===== src/rtl/mem_arb_pkg.sv =====
// mem_arb_pkg: DMType codes, arbiter FSM state encoding and the access legality check
// shared by the mem_port_arbiter block.
package mem_arb_pkg;

    localparam logic [2:0] DM_WORD   = 3'b000;
    localparam logic [2:0] DM_HALF   = 3'b001;
    localparam logic [2:0] DM_HALF_U = 3'b010;
    localparam logic [2:0] DM_BYTE   = 3'b011;
    localparam logic [2:0] DM_BYTE_U = 3'b100;

    typedef enum logic [2:0] {
        ST_IDLE  = 3'b000,
        ST_ISSUE = 3'b001,
        ST_WAIT  = 3'b010,
        ST_RESP  = 3'b011,
        ST_ERR   = 3'b100
    } arb_state_e;

    // True when the DMType code is defined and the address is naturally aligned for it
    function automatic logic access_ok(input logic [2:0] dm_type, input logic [1:0] addr_lo);
        logic ok_v;
        case (dm_type)
            DM_WORD:            ok_v = (addr_lo == 2'b00);
            DM_HALF, DM_HALF_U: ok_v = (addr_lo[0] == 1'b0);
            DM_BYTE, DM_BYTE_U: ok_v = 1'b1;
            default:            ok_v = 1'b0;
        endcase
        return ok_v;
    endfunction

endpackage


===== src/rtl/arb_pick.sv =====
// arb_pick: combinational winner selection. Channels are scanned starting at ptr and
// wrapping around; the first requesting channel wins. With ptr tied to zero this is
// plain fixed priority (lowest index wins).
module arb_pick
    import mem_arb_pkg::*;
#(
    parameter int N_CH = 2
) (
    input  logic [N_CH-1:0]         req,
    input  logic [$clog2(N_CH)-1:0] ptr,
    output logic [$clog2(N_CH)-1:0] winner,
    output logic                    any_req
);
    localparam int IW = $clog2(N_CH);

    int   sum_s;
    logic hit_s;
    logic found_s;

    // Rotating scan from the pointer; the first hit is latched through found_s
    always_comb begin
        winner  = '0;
        found_s = 1'b0;
        sum_s   = 0;
        hit_s   = 1'b0;
        for (int k = 0; k < N_CH; k++) begin
            sum_s   = (int'(ptr) + k) % N_CH;
            hit_s   = |(req & (N_CH'(1) << sum_s));
            winner  = winner | ({IW{hit_s & ~found_s}} & IW'(sum_s));
            found_s = found_s | hit_s;
        end
    end

    assign any_req = |req;

endmodule


===== src/rtl/mem_port_arbiter.sv =====
// mem_port_arbiter: shares one single-port synchronous memory between N_CH masters.
// One access in flight at a time: IDLE -> ISSUE -> WAIT* -> RESP, or IDLE -> ERR for
// misaligned / undefined-DMType requests. Payload is captured at grant.
// Optional build macro MEM_ARB_RR_EN selects round-robin arbitration instead of fixed
// priority (channel 0 highest).
module mem_port_arbiter
    import mem_arb_pkg::*;
#(
    parameter int N_CH    = 2,
    parameter int AW      = 32,
    parameter int DW      = 32,
    parameter int MEM_LAT = 1
) (
    input  logic                    clk,
    input  logic                    rst,
    input  logic [N_CH-1:0]         ch_req,
    input  logic [N_CH-1:0]         ch_we,
    input  logic [3*N_CH-1:0]       ch_type,
    input  logic [AW*N_CH-1:0]      ch_addr,
    input  logic [DW*N_CH-1:0]      ch_wdata,
    output logic [DW*N_CH-1:0]      ch_rdata,
    output logic [N_CH-1:0]         ch_ready,
    output logic [N_CH-1:0]         ch_err,
    output logic                    mem_en,
    output logic                    mem_we,
    output logic [2:0]              mem_type,
    output logic [AW-1:0]           mem_addr,
    output logic [DW-1:0]           mem_wdata,
    input  logic [DW-1:0]           mem_rdata,
    output logic                    busy,
    output logic [$clog2(N_CH)-1:0] gnt_idx
);
    localparam int IW = $clog2(N_CH);

    arb_state_e       state_q, state_d;
    logic [IW-1:0]    gnt_q, gnt_d;
    logic [1:0]       cnt_q, cnt_d;
    logic             we_q, we_d;
    logic [2:0]       type_q, type_d;
    logic [AW-1:0]    addr_q, addr_d;
    logic [DW-1:0]    wdata_q, wdata_d;
    logic             mem_en_q, mem_en_d;
    logic             mem_we_q, mem_we_d;
    logic [N_CH-1:0]  ch_ready_q, ch_ready_d;
    logic [N_CH-1:0]  ch_err_q, ch_err_d;
    logic             busy_q, busy_d;

    logic [IW-1:0]    ptr_s;
    logic [IW-1:0]    win_s;
    logic             any_req_s;
    logic             sel_we_s;
    logic [2:0]       sel_type_s;
    logic [AW-1:0]    sel_addr_s;
    logic [DW-1:0]    sel_wdata_s;
    logic             sel_ok_s;
    logic             hit_s;
    logic             resp_rd_s;

`ifdef MEM_ARB_RR_EN
    logic [IW-1:0]    ptr_q, ptr_d;
    assign ptr_s = ptr_q;
`else
    assign ptr_s = '0;
`endif

    arb_pick #(.N_CH(N_CH)) u_pick (
        .req     (ch_req),
        .ptr     (ptr_s),
        .winner  (win_s),
        .any_req (any_req_s)
    );

    // Route the winning channel's payload towards the capture registers
    always_comb begin
        sel_we_s    = 1'b0;
        sel_type_s  = 3'b000;
        sel_addr_s  = '0;
        sel_wdata_s = '0;
        hit_s       = 1'b0;
        for (int k = 0; k < N_CH; k++) begin
            hit_s       = (win_s == IW'(k));
            sel_we_s    = sel_we_s | (hit_s & ch_we[k]);
            sel_type_s  = sel_type_s | ({3{hit_s}} & ch_type[3*k +: 3]);
            sel_addr_s  = sel_addr_s | ({AW{hit_s}} & ch_addr[AW*k +: AW]);
            sel_wdata_s = sel_wdata_s | ({DW{hit_s}} & ch_wdata[DW*k +: DW]);
        end
        sel_ok_s = access_ok(sel_type_s, sel_addr_s[1:0]);
    end

    // Next-state and next-output computation; outputs are registered from these values
    always_comb begin
        state_d    = state_q;
        gnt_d      = gnt_q;
        cnt_d      = cnt_q;
        we_d       = we_q;
        type_d     = type_q;
        addr_d     = addr_q;
        wdata_d    = wdata_q;
        mem_en_d   = 1'b0;
        mem_we_d   = 1'b0;
        ch_ready_d = '0;
        ch_err_d   = '0;
`ifdef MEM_ARB_RR_EN
        ptr_d      = ptr_q;
`endif
        case (state_q)
            ST_IDLE: begin
                if (any_req_s) begin
                    gnt_d   = win_s;
                    we_d    = sel_we_s;
                    type_d  = sel_type_s;
                    addr_d  = sel_addr_s;
                    wdata_d = sel_wdata_s;
`ifdef MEM_ARB_RR_EN
                    if (int'(win_s) == N_CH - 1) begin
                        ptr_d = '0;
                    end else begin
                        ptr_d = win_s + IW'(1);
                    end
`endif
                    if (sel_ok_s) begin
                        state_d  = ST_ISSUE;
                        mem_en_d = 1'b1;
                        mem_we_d = sel_we_s;
                    end else begin
                        state_d           = ST_ERR;
                        ch_ready_d[win_s] = 1'b1;
                        ch_err_d[win_s]   = 1'b1;
                    end
                end else begin
                    state_d = ST_IDLE;
                end
            end
            ST_ISSUE: begin
                if (MEM_LAT == 1) begin
                    state_d           = ST_RESP;
                    ch_ready_d[gnt_q] = 1'b1;
                end else begin
                    state_d = ST_WAIT;
                    cnt_d   = 2'(MEM_LAT - 1);
                end
            end
            ST_WAIT: begin
                cnt_d = cnt_q - 2'd1;
                if (cnt_q == 2'd1) begin
                    state_d           = ST_RESP;
                    ch_ready_d[gnt_q] = 1'b1;
                end else begin
                    state_d = ST_WAIT;
                end
            end
            ST_RESP: state_d = ST_IDLE;
            ST_ERR:  state_d = ST_IDLE;
            default: state_d = ST_IDLE;
        endcase
        busy_d = (state_d != ST_IDLE);
    end

    // Single state/output register bank with synchronous reset
    always_ff @(posedge clk) begin
        if (rst) begin
            state_q    <= ST_IDLE;
            gnt_q      <= '0;
            cnt_q      <= 2'd0;
            we_q       <= 1'b0;
            type_q     <= DM_WORD;
            addr_q     <= '0;
            wdata_q    <= '0;
            mem_en_q   <= 1'b0;
            mem_we_q   <= 1'b0;
            ch_ready_q <= '0;
            ch_err_q   <= '0;
            busy_q     <= 1'b0;
`ifdef MEM_ARB_RR_EN
            ptr_q      <= '0;
`endif
        end else begin
            state_q    <= state_d;
            gnt_q      <= gnt_d;
            cnt_q      <= cnt_d;
            we_q       <= we_d;
            type_q     <= type_d;
            addr_q     <= addr_d;
            wdata_q    <= wdata_d;
            mem_en_q   <= mem_en_d;
            mem_we_q   <= mem_we_d;
            ch_ready_q <= ch_ready_d;
            ch_err_q   <= ch_err_d;
            busy_q     <= busy_d;
`ifdef MEM_ARB_RR_EN
            ptr_q      <= ptr_d;
`endif
        end
    end

    // Read data is a passthrough of the memory in the RESP cycle, granted channel only
    always_comb begin
        ch_rdata  = '0;
        resp_rd_s = (state_q == ST_RESP) && !we_q;
        for (int k = 0; k < N_CH; k++) begin
            ch_rdata[DW*k +: DW] = {DW{resp_rd_s && (gnt_q == IW'(k))}} & mem_rdata;
        end
    end

    assign ch_ready  = ch_ready_q;
    assign ch_err    = ch_err_q;
    assign mem_en    = mem_en_q;
    assign mem_we    = mem_we_q;
    assign mem_type  = type_q;
    assign mem_addr  = addr_q;
    assign mem_wdata = wdata_q;
    assign busy      = busy_q;
    assign gnt_idx   = gnt_q;

endmodule


===== config.mk =====
export PLATFORM = asap7
export DESIGN_NAME = mem_port_arbiter
export DESIGN_NICKNAME = d
export VERILOG_FILES = /design/src/rtl/mem_arb_pkg.sv /design/src/rtl/arb_pick.sv /design/src/rtl/mem_port_arbiter.sv
export SDC_FILE = /design/constraint.sdc
export NUM_CORES = 1
export LEC_CHECK = 0
export ABC_AREA = 1
export BUFFER_PORTS_ARGS = -buffer_cell BUFx2_ASAP7_75t_R
export CAP_MARGIN = 0
export CORE_MARGIN = 1.2
export CORE_UTILIZATION = 50
export CORNER = TC
export CTS_CLUSTER_DIAMETER = 30
export DETAILED_ROUTE_END_ITERATION = 7
export PLACE_DENSITY = 0.88
export SLEW_MARGIN = 25
export SYNTH_ARGS = -nofsm -noshare
export SYNTH_HDL_FRONTEND = slang
export SYNTH_HIERARCHICAL = 1
export SYNTH_MINIMUM_KEEP_SIZE = 0
export SYNTH_SLANG_ARGS = --single-unit
export TNS_END_PERCENT = 100

===== constraint.sdc =====
# times in ps, capacitances in fF
create_clock -name clk -period 345 [get_ports clk]
set_input_delay 0 -clock clk [delete_from_list [all_inputs] [get_ports clk]]
set_output_delay 0 -clock clk [all_outputs]
set_load 2 [all_outputs]

===== asap7_excerpts/config.mk =====
# From asap7/config.mk (excerpt)
# The design's config.mk overrides what is set with ?=.
export DONT_USE_CELLS          = *x1p*_ASAP7* *xp*_ASAP7*
export DONT_USE_CELLS          += SDF* ICG*
export IO_PLACER_H             ?= M4
export IO_PLACER_V             ?= M5
export PLACE_DENSITY ?= 0.60
export MIN_ROUTING_LAYER       ?= M2
export MIN_CLK_ROUTING_LAYER   ?= M4
export MAX_ROUTING_LAYER       ?= M7

===== asap7_excerpts/tech.lef =====
# From asap7/lef/asap7_tech_1x_201209.lef (excerpt)
LAYER M1
  TYPE ROUTING ;
  DIRECTION VERTICAL ;
  PITCH 0.036 ;
  WIDTH 0.018 ;
END M1
LAYER M2
  TYPE ROUTING ;
  DIRECTION HORIZONTAL ;
  WIDTH 0.018 ;
  PITCH 0.045 0.036 ;
END M2
LAYER M3
  TYPE ROUTING ;
  DIRECTION VERTICAL ;
  PITCH 0.036 ;
  WIDTH 0.018 ;
END M3
LAYER M4
  TYPE ROUTING ;
  DIRECTION HORIZONTAL ;
  PITCH 0.048 ;
  WIDTH 0.024 ;
END M4
LAYER M5
  TYPE ROUTING ;
  DIRECTION VERTICAL ;
  PITCH 0.048 ;
  WIDTH 0.024 ;
END M5
LAYER M6
  TYPE ROUTING ;
  DIRECTION HORIZONTAL ;
  PITCH 0.064 ;
  WIDTH 0.032 ;
END M6
LAYER M7
  TYPE ROUTING ;
  DIRECTION VERTICAL ;
  PITCH 0.064 ;
  WIDTH 0.032 ;
  TYPE ROUTING ;
  DIRECTION VERTICAL ;
END M7
# From asap7/lef/asap7sc7p5t_28_R_1x_220121a.lef (excerpt)
SITE asap7sc7p5t
  CLASS CORE ;
  SIZE 0.054 BY 0.270 ;
END asap7sc7p5t

===== asap7_excerpts/setRC.tcl =====
# From asap7/setRC.tcl (excerpt)
# kohm/um and fF/um, for estimates until the routed wires are extracted.
set_layer_rc -layer M2 -resistance 4.62311E-02 -capacitance 1.84542E-01
set_layer_rc -layer M3 -resistance 3.63251E-02 -capacitance 1.53955E-01
set_layer_rc -layer M4 -resistance 2.03083E-02 -capacitance 1.89434E-01
set_layer_rc -layer M5 -resistance 1.93005E-02 -capacitance 1.71593E-01
set_layer_rc -layer M6 -resistance 1.18619E-02 -capacitance 1.76146E-01
set_layer_rc -layer M7 -resistance 1.25311E-02 -capacitance 1.47030E-01
set_wire_rc -signal -resistance 3.23151E-02 -capacitance 1.73323E-01
set_wire_rc -clock -resistance 5.13971E-02 -capacitance 1.44549E-01

===== asap7_excerpts/cells.lib =====
/* Parts of the Liberty data used for synthesis and timing (excerpt, values as in the source).
   Cells: for some kinds of gate, the type with the most instances after synthesis. It also covers
   part of the worst setup path after synthesis. Some of that path's arcs have their delay table, in
   full. Further tables are examples, with their first few index points only. Units and nominal
   conditions, the same in each file, are given once. Everything else is left out. */
/* asap7/lib/NLDM/asap7sc7p5t_INVBUF_RVT_TT_nldm_220122.lib.gz */
library (asap7sc7p5t_INVBUF_RVT_TT_nldm_211120) {
  delay_model : table_lookup;
  capacitive_load_unit (1,ff);
  leakage_power_unit : "1pW";
  time_unit : "1ps";
  voltage_unit : "1V";
  nom_temperature : 25;
  nom_voltage : 0.7;
  operating_conditions (PVT_0P7V_25C) {
    process : 1;
    temperature : 25;
    voltage : 0.7;
  }
  cell (INVx1_ASAP7_75t_R) {
    area : 0.04374;
    leakage_power () {
      value : 51.1588;
    }
    pin (Y) {
      direction : output;
      function : "!A";
    }
    pin (A) {
      direction : input;
      capacitance : 0.619928;
      rise_capacitance : 0.619928;
      fall_capacitance : 0.619647;
    }
  }
}
/* asap7/lib/NLDM/asap7sc7p5t_OA_RVT_TT_nldm_211120.lib.gz */
library (asap7sc7p5t_OA_RVT_TT_nldm_211120) {
  lu_table_template (delay_template_7x7_x1) {
    variable_1 : input_net_transition;
    variable_2 : total_output_net_capacitance;
  }
  power_lut_template (power_template_7x7_x1) {
    variable_1 : input_transition_time;
    variable_2 : total_output_net_capacitance;
  }
  cell (OA21x2_ASAP7_75t_R) {
    area : 0.10206;
    leakage_power () {
      value : 177.822;
    }
    pin (Y) {
      direction : output;
      function : "(A1 * B) + (A2 * B)";
      timing () {
        related_pin : "A1";
        timing_sense : positive_unate;
        timing_type : combinational;
        cell_rise (delay_template_7x7_x1) {
          index_1 ("5, 10, 20, 40, 80, 160, 320");
          index_2 ("1.44, 2.88, 5.76, 11.52, 23.04, 46.08, 92.16");
          values ( \
            "21.0349, 24.7127, 31.0961, 42.888, 65.8592, 111.526, 202.702", \
            "22.5516, 26.2269, 32.6024, 44.4034, 67.3865, 113.053, 204.213", \
            "25.8528, 29.4723, 35.859, 47.6353, 70.6087, 116.278, 207.46", \
            "31.4207, 35.1185, 41.488, 53.3278, 76.3307, 122.024, 213.208", \
            "39.0918, 42.889, 49.3248, 61.2205, 84.3366, 130.022, 221.215", \
            "49.5126, 53.5061, 60.0619, 71.9549, 95.0135, 140.977, 232.102", \
            "62.9081, 67.4055, 74.4146, 86.3333, 109.276, 155.125, 246.276" \
          );
        }
      }
      internal_power () {
        related_pin : "B";
        when : "(!A1 * A2)";
        rise_power (power_template_7x7_x1) {
          index_1 ("5, 10, 20");
          index_2 ("1.44, 2.88");
          values ( \
            "0.171632, 0.179926", \
            "0.167973, 0.176017", \
            "0.163838, 0.167562" \
          );
        }
      }
    }
    pin (A1) {
      direction : input;
      capacitance : 0.554684;
      rise_capacitance : 0.547145;
      fall_capacitance : 0.554684;
    }
    pin (A2) {
      direction : input;
      capacitance : 0.584891;
      rise_capacitance : 0.583924;
      fall_capacitance : 0.584891;
    }
    pin (B) {
      direction : input;
      capacitance : 0.572654;
      rise_capacitance : 0.572654;
      fall_capacitance : 0.565111;
    }
  }
}
/* asap7/lib/NLDM/asap7sc7p5t_SEQ_RVT_TT_nldm_220123.lib */
library (asap7sc7p5t_SEQ_RVT_TT_nldm_220123) {
  lu_table_template (delay_template_7x7) {
    variable_1 : input_net_transition;
    variable_2 : total_output_net_capacitance;
  }
  power_lut_template (passive_power_template_7x1) {
    variable_1 : input_transition_time;
  }
  cell (DFFHQNx1_ASAP7_75t_R) {
    area : 0.2916;
    leakage_power () {
      value : 229.737;
    }
    pin (QN) {
      direction : output;
      function : "IQN";
      timing () {
        related_pin : "CLK";
        timing_sense : non_unate;
        timing_type : rising_edge;
        cell_rise (delay_template_7x7) {
          index_1 ("5, 10, 20, 40, 80, 160, 320");
          index_2 ("0.72, 1.44, 2.88, 5.76, 11.52, 23.04, 46.08");
          values ( \
            "46.8856, 51.7585, 59.6949, 73.0025, 96.6372, 142.289, 233.065", \
            "48.6113, 53.4897, 61.4278, 74.7336, 98.3684, 144.016, 234.801", \
            "51.8696, 56.7494, 64.6866, 77.9935, 101.628, 147.28, 238.056", \
            "57.2704, 62.1524, 70.0953, 83.3979, 107.046, 152.682, 243.462", \
            "64.7174, 69.5804, 77.5282, 90.8352, 114.478, 160.117, 250.894", \
            "74.8327, 79.7006, 87.6505, 100.964, 124.6, 170.263, 261.046", \
            "88.0252, 92.9301, 100.866, 114.184, 137.832, 183.475, 274.383" \
          );
        }
      }
    }
    pin (CLK) {
      direction : input;
      capacitance : 0.474736;
      rise_capacitance : 0.474467;
      fall_capacitance : 0.474736;
      internal_power () {
        when : "(!D * !QN)";
        fall_power (passive_power_template_7x1) {
          index_1 ("5, 10, 20");
          values ( \
            "0.573837, 0.570405, 0.564506" \
          );
        }
      }
    }
    pin (D) {
      direction : input;
      capacitance : 0.558822;
      rise_capacitance : 0.558822;
      fall_capacitance : 0.555706;
    }
    ff (IQN,IQNN) {
      clocked_on : "CLK";
      next_state : "!D";
    }
  }
}
/* asap7/lib/NLDM/asap7sc7p5t_SIMPLE_RVT_TT_nldm_211120.lib.gz */
library (asap7sc7p5t_SIMPLE_RVT_TT_nldm_211120) {
  lu_table_template (delay_template_7x7_x1) {
    variable_1 : input_net_transition;
    variable_2 : total_output_net_capacitance;
  }
  cell (AND2x2_ASAP7_75t_R) {
    area : 0.08748;
    leakage_power () {
      value : 149.786;
    }
    pin (Y) {
      direction : output;
      function : "(A * B)";
      timing () {
        related_pin : "B";
        timing_sense : positive_unate;
        timing_type : combinational;
        cell_rise (delay_template_7x7_x1) {
          index_1 ("5, 10, 20, 40, 80, 160, 320");
          index_2 ("1.44, 2.88, 5.76, 11.52, 23.04, 46.08, 92.16");
          values ( \
            "19.3874, 22.9997, 29.2926, 41.028, 63.9819, 109.645, 200.823", \
            "21.042, 24.6474, 30.9179, 42.684, 65.5665, 111.298, 202.421", \
            "24.0901, 27.6689, 33.958, 45.7099, 68.6626, 114.338, 205.529", \
            "29.1856, 32.8519, 39.2134, 50.9233, 73.883, 119.549, 210.757", \
            "35.9253, 39.6315, 46.0417, 57.8838, 80.9535, 126.654, 217.862", \
            "44.7857, 48.6958, 55.1477, 66.9493, 90.0904, 136.087, 227.247", \
            "55.5272, 59.9823, 66.7524, 78.5316, 101.355, 147.208, 238.648" \
          );
        }
      }
    }
    pin (A) {
      direction : input;
      capacitance : 0.483326;
      rise_capacitance : 0.483326;
      fall_capacitance : 0.470103;
    }
    pin (B) {
      direction : input;
      capacitance : 0.526322;
      rise_capacitance : 0.526025;
      fall_capacitance : 0.526322;
    }
  }
}

### Cells and area after synthesis, for the excerpt's cell types

Cells by type:

| cell | count | total area (µm²) |
|---|---|---|
| OA21x2 | 133 | 13.574 |
| AND2x2 | 130 | 11.372 |
| INVx1 | 89 | 3.893 |
| DFFHQNx1 | 81 | 23.620 |
| types not in the excerpt (19) | 170 | 15.834 |
| total | 603 | 68.293 |

### Worst setup path after synthesis, arc by arc

No wires, ideal clock.

| launch | value |
|---|---|
| path kind | register -> register |
| launch clock arrival | 0.0 ps |

Arc by arc:

| cell | pins | edge in and out | input transition (ps) | load capacitance (fF) | arc delay (ps) |
|---|---|---|---|---|---|
| DFFHQNx1 | CLK to QN | rise to rise | 0.0 | 1.63 | 51.1 |
| AND2x2 | B to Y | rise to rise | 26.4 | 2.67 | 28.8 |
| AND3x1 | A to Y | rise to rise | 17.3 | 1.20 | 27.8 |
| BUFx6f | A to Y | rise to rise | 17.1 | 6.58 | 21.8 |
| BUFx2 | A to Y | rise to rise | 14.0 | 6.89 | 31.9 |
| OA21x2 | A1 to Y | rise to rise | 33.8 | 0.57 | 27.5 |
| OA21x2 | B to Y | rise to rise | 9.1 | 0.56 | 20.5 |

| at the end point | value |
|---|---|
| arrival | 209.4 ps |
| required time | 326.7 ps |
| path slack | 117.3 ps |

==> impl_metrics.csv <==
group,metric,value,unit
setup_path,endpoint_kind,"output port",
cells_and_area,synthToLayoutAreaGrowth,59.2,%
min_path,min_delay_endpoint,"mem_type[1]$_SDFFE_PP0P_",
placement,detailedPlace.worstSlack,63.3,ps
floorplan,fp.dieArea,198,um2
clock_network,clk_path_buf_depth,2,
min_path,worstHoldPathCells,5,
clock_network,tritoncts.num_buffers,9,
sta,report.final.setup_viol,0,
power,clock_power_share,20.8,%
floorplan,core_outline_area,132,um2
sta,max_clock_freq,3370,MHz
synth,yosysWarnings,33,
global_routing,globalRouteOverflowTotal,0,
sta,finalClockSkew,3.52,ps
sta,timing.setup.tns,0,ps
min_path,hold_path_startpoint,"ch_type[1]",
cells_and_area,filler_cell_count_in_the_final_layout,530,
sta,slew_viol_final,0,
synth,yosys-top-cells-area,"DFFHQNx1_ASAP7_75t_R 35%, OA21x2_ASAP7_75t_R 20%, AND2x2_ASAP7_75t_R 17%",
sta,final.setup.worst_slack,48.4,ps
sta,hold_viol,0,
setup_path,slowest_stage,"DFFHQNx1_ASAP7_75t_R",
route,route.detailed.vias_per_inst,6.41,
route,vias,7620,
sta,layout_min_cycle_time,297,ps
route,dr.pass1.iters,4,
route,dr_wl_m4,366,um
placement,port_buffers,310,
sta,rsz0062_at_grt,"false",
clock_network,numClockSinks,81,
synth,ys_ff_latch,81,
setup_path,startpoint_of_the_most_critical_register_to_register_path,"state_q[2]$_SDFF_PP0_",
setup_path,critPathBufInv,3,
route,dr_wl_m3,1200,um
cells_and_area,drive_above_1_share,75.1,%
cells_and_area,mostFrequentLayoutCell,"BUFx2_ASAP7_75t_R",
synth,synth.net_count,775,
setup_path,reg2reg_setup_slack,58,ps
flow_run,cap_violations,0,
synth,synth.largest_area_cell,"DFFHQNx1_ASAP7_75t_R",
power,cell_internal_pwr,774,uW
setup_path,critPathLaunchType,"flop",
power,switching_power,365,uW
setup_path,timing.critical_path.arrival,297,ps
sta,worst-slew-pin-transition,191,ps
clock_network,worstSkewPairLatency,65,ps
min_path,min-delay-path-class,"input pin to flop",
setup_path,critical_path_s_largest_stage_delay,57,ps
route,postRouteWirelength,2540,um
setup_path,worstPathRequired,345,ps
placement,globalplace.congestion,0.625,
route,route.top_layer_used,"M7",
setup_path,worst_r2r_endpoint,"mem_type[2]$_SDFFE_PP0P_",
synth,synth-seq-area-share,34.6,%
clock_network,cts_setup_buffers,0,
cells_and_area,post_layout_util,82.6,%
clock_network,clk_transition_reported_paths,25,ps
route,drtIter0Drc,135,
clock_network,htree_levels,3,
power,irDropWorstVdd,4910,uV
cells_and_area,final-instance-count-excl-fill,1188,
global_routing,grt_pass1_vias,7371,
setup_path,ff2ff_path_depth,6,
cells_and_area,mostFrequentLayoutCells,"519 x BUFx2_ASAP7_75t_R, 133 x OA21x2_ASAP7_75t_R, 130 x AND2x2_ASAP7_75t_R",
synth,yosys.area.top_type_share,34.6,%
global_routing,grt_pass1_wl,3690,um
floorplan,io_pins,311,
synth,synth_cell_type_count,23,
setup_path,critPathMaxFanout,32,
floorplan,die_height,14.1,um
synth,syn-cell-area,68.3,um2
power,sequentialPowerShare,35.3,%
sta,slew_headroom,40.4,%
global_routing,grt_start_max_net_pins,76,
setup_path,timing_worst_setup_path_type,"flop to output port",
clock_network,clock-root-buffer,"BUFx4_ASAP7_75t_R",
floorplan,floorplan.initialDensity,51.9,%
synth,syn-mean-instance-area,0.113,um2
run_status,status,"completed",
route,drcViolationCount,0,
cells_and_area,num-nets-final,1271,
placement,dpl.hpwl,1570,um
power,power.static_leakage,0.107,uW
setup_path,crit_family,"simple AND/OR/NAND/NOR gates",
route,antenna_left,0,
power,comb_power_share,43.9,%
sta,timing.final.crit_share,86.0,%
synth,synthCells,603,
cells_and_area,antenna_cells_inserted,0,
route,detail_route.wirelength.m2,687,um
power,power.density,10500,nW/um2
setup_path,crit_path_cell_trace,"INVx1 -> AND3x1 -> NAND2x1 -> NOR2x1 -> BUFx3 -> AND2x2 -> BUFx2",
floorplan,placement_rows,42,
route,routedWlPerCell,2.13,um
clock_network,cts_tree,"built",
sta,holdWs,1.35,ps
floorplan,chipWidth,14.1,um
power,netSwitchingFraction,32.0,%
global_routing,grt_util_all_layers,14.9,%
placement,placed_cells_incl_taps,964,
worst register-to-register path, stage delays in order, from the launching register on:
cell                  delay, ps
DFFHQNx1_ASAP7_75t_R         61
AND2x2_ASAP7_75t_R           31
AND3x1_ASAP7_75t_R           40
BUFx3_ASAP7_75t_R            59
OA21x2_ASAP7_75t_R           46
OA21x2_ASAP7_75t_R           21
BUFx2_ASAP7_75t_R            18
synthesized netlist by cell type:
cell type             instances
AOI21x1_ASAP7_75t_R          10
AND3x1_ASAP7_75t_R            3
BUFx12f_ASAP7_75t_R           1
DFFHQNx1_ASAP7_75t_R         81
BUFx6f_ASAP7_75t_R            1
NAND2x1_ASAP7_75t_R          10
BUFx3_ASAP7_75t_R             3
INVx2_ASAP7_75t_R             3
INVx1_ASAP7_75t_R            89
AND2x2_ASAP7_75t_R          130
NAND2x2_ASAP7_75t_R           9
NOR2x1_ASAP7_75t_R            7
BUFx2_ASAP7_75t_R            38
OAI21x1_ASAP7_75t_R           5
TIELOx1_ASAP7_75t_R           1
OA21x2_ASAP7_75t_R          133
AO21x1_ASAP7_75t_R           67
AO32x1_ASAP7_75t_R            1
OR2x2_ASAP7_75t_R             1
OR2x6_ASAP7_75t_R             1
INVx3_ASAP7_75t_R             3
NAND3x1_ASAP7_75t_R           2
NOR2x2_ASAP7_75t_R            4
through the flow:
| stage | instance area [um2] | total power [uW] |
|---|---|---|
| final | 109 | 1140 |
| after global routing | 109 | 1170 |
| after CTS | 108 | 1120 |
| after detailed placement | 91.1 | 849 |
| after global placement | 91.1 | 845 |
| after floorplan | 68.3 | 729 |
power groups by stage:
stage          Sequential (uW)  Combinational (uW)  Clock [uW]
6_report                   402                 500         237
3_3_place_gp               411                 434           0
3_5_place_dp               412                 437           0
4_1_cts                    400                 485         237
2_1_floorplan              410                 319           0
5_1_grt                    405                 518         245
routing by layer:
layer	global-route usage, %	vias to the layer above
M2	25.5	3746
M1	-	2887
M3	30.0	739
M6	0	2
M7	0.175	-
M4	8.61	244
M5	9.50	2
kinds of logic after synthesis:
kind of cell           after synthesis  synth area share [%]
AOI/OAI and AO/OA                  216                  31.2
buffers and inverters              138                  11.3
DFF                                 81                  34.6
other                                1                0.0640
and+or+nand+nor                    167                  22.8
final cells by class:
cell class | instances | area (um2) | share of cell area (%)
clock buffers | 15 | 2.39 | 2.20
repair buffers | 528 | 38.9 | 35.8
flip-flops and latches | 81 | 23.6 | 21.7
clock inverters | 1 | 0.0729 | 0.0671
multi-input cells | 383 | 36.9 | 33.9
inverters | 95 | 4.30 | 3.96
tie cells | 1 | 0.0437 | 0.0402
well taps | 84 | 2.45 | 2.25
registers in the layout, indices dropped and copies added, names as in the netlist:
name and cells:
mem_wdata 32, busy 1, cnt_q 2, ch_err 2
ch_ready 2, we_q 1, state_q 3, mem_type 3
gnt_idx 1, mem_en 1, mem_we 1, mem_addr 32
worst max path at each step:
| stage | from | endpoint | depth (start not counted) |
|---|---|---|---|
| 2_1_floorplan | state_q[2]$_SDFF_PP0_ | mem_addr[28]$_SDFFE_PP0P_ | 6 |
| 3_3_place_gp | ch_req[1] | state_q[0]$_SDFF_PP0_ | 13 |
| 3_5_place_dp | ch_req[1] | state_q[0]$_SDFF_PP0_ | 13 |
| 4_1_cts | state_q[1]$_SDFF_PP0_ | ch_rdata[0] | 7 |
| 5_1_grt | state_q[1]$_SDFF_PP0_ | ch_rdata[0] | 7 |
| 6_report | state_q[1]$_SDFF_PP0_ | ch_rdata[10] | 7 |
repair_timing:
| item | 4_1_cts | 5_1_grt |
|---|---|---|
| hold endpoints to repair | 71 | 4 |
| setup endpoints to repair | 0 | 0 |
| hold buffers | 198 | 10 |
| resized for setup | 0 | 0 |
No activity file was read; power rests on OpenSTA's default activity.
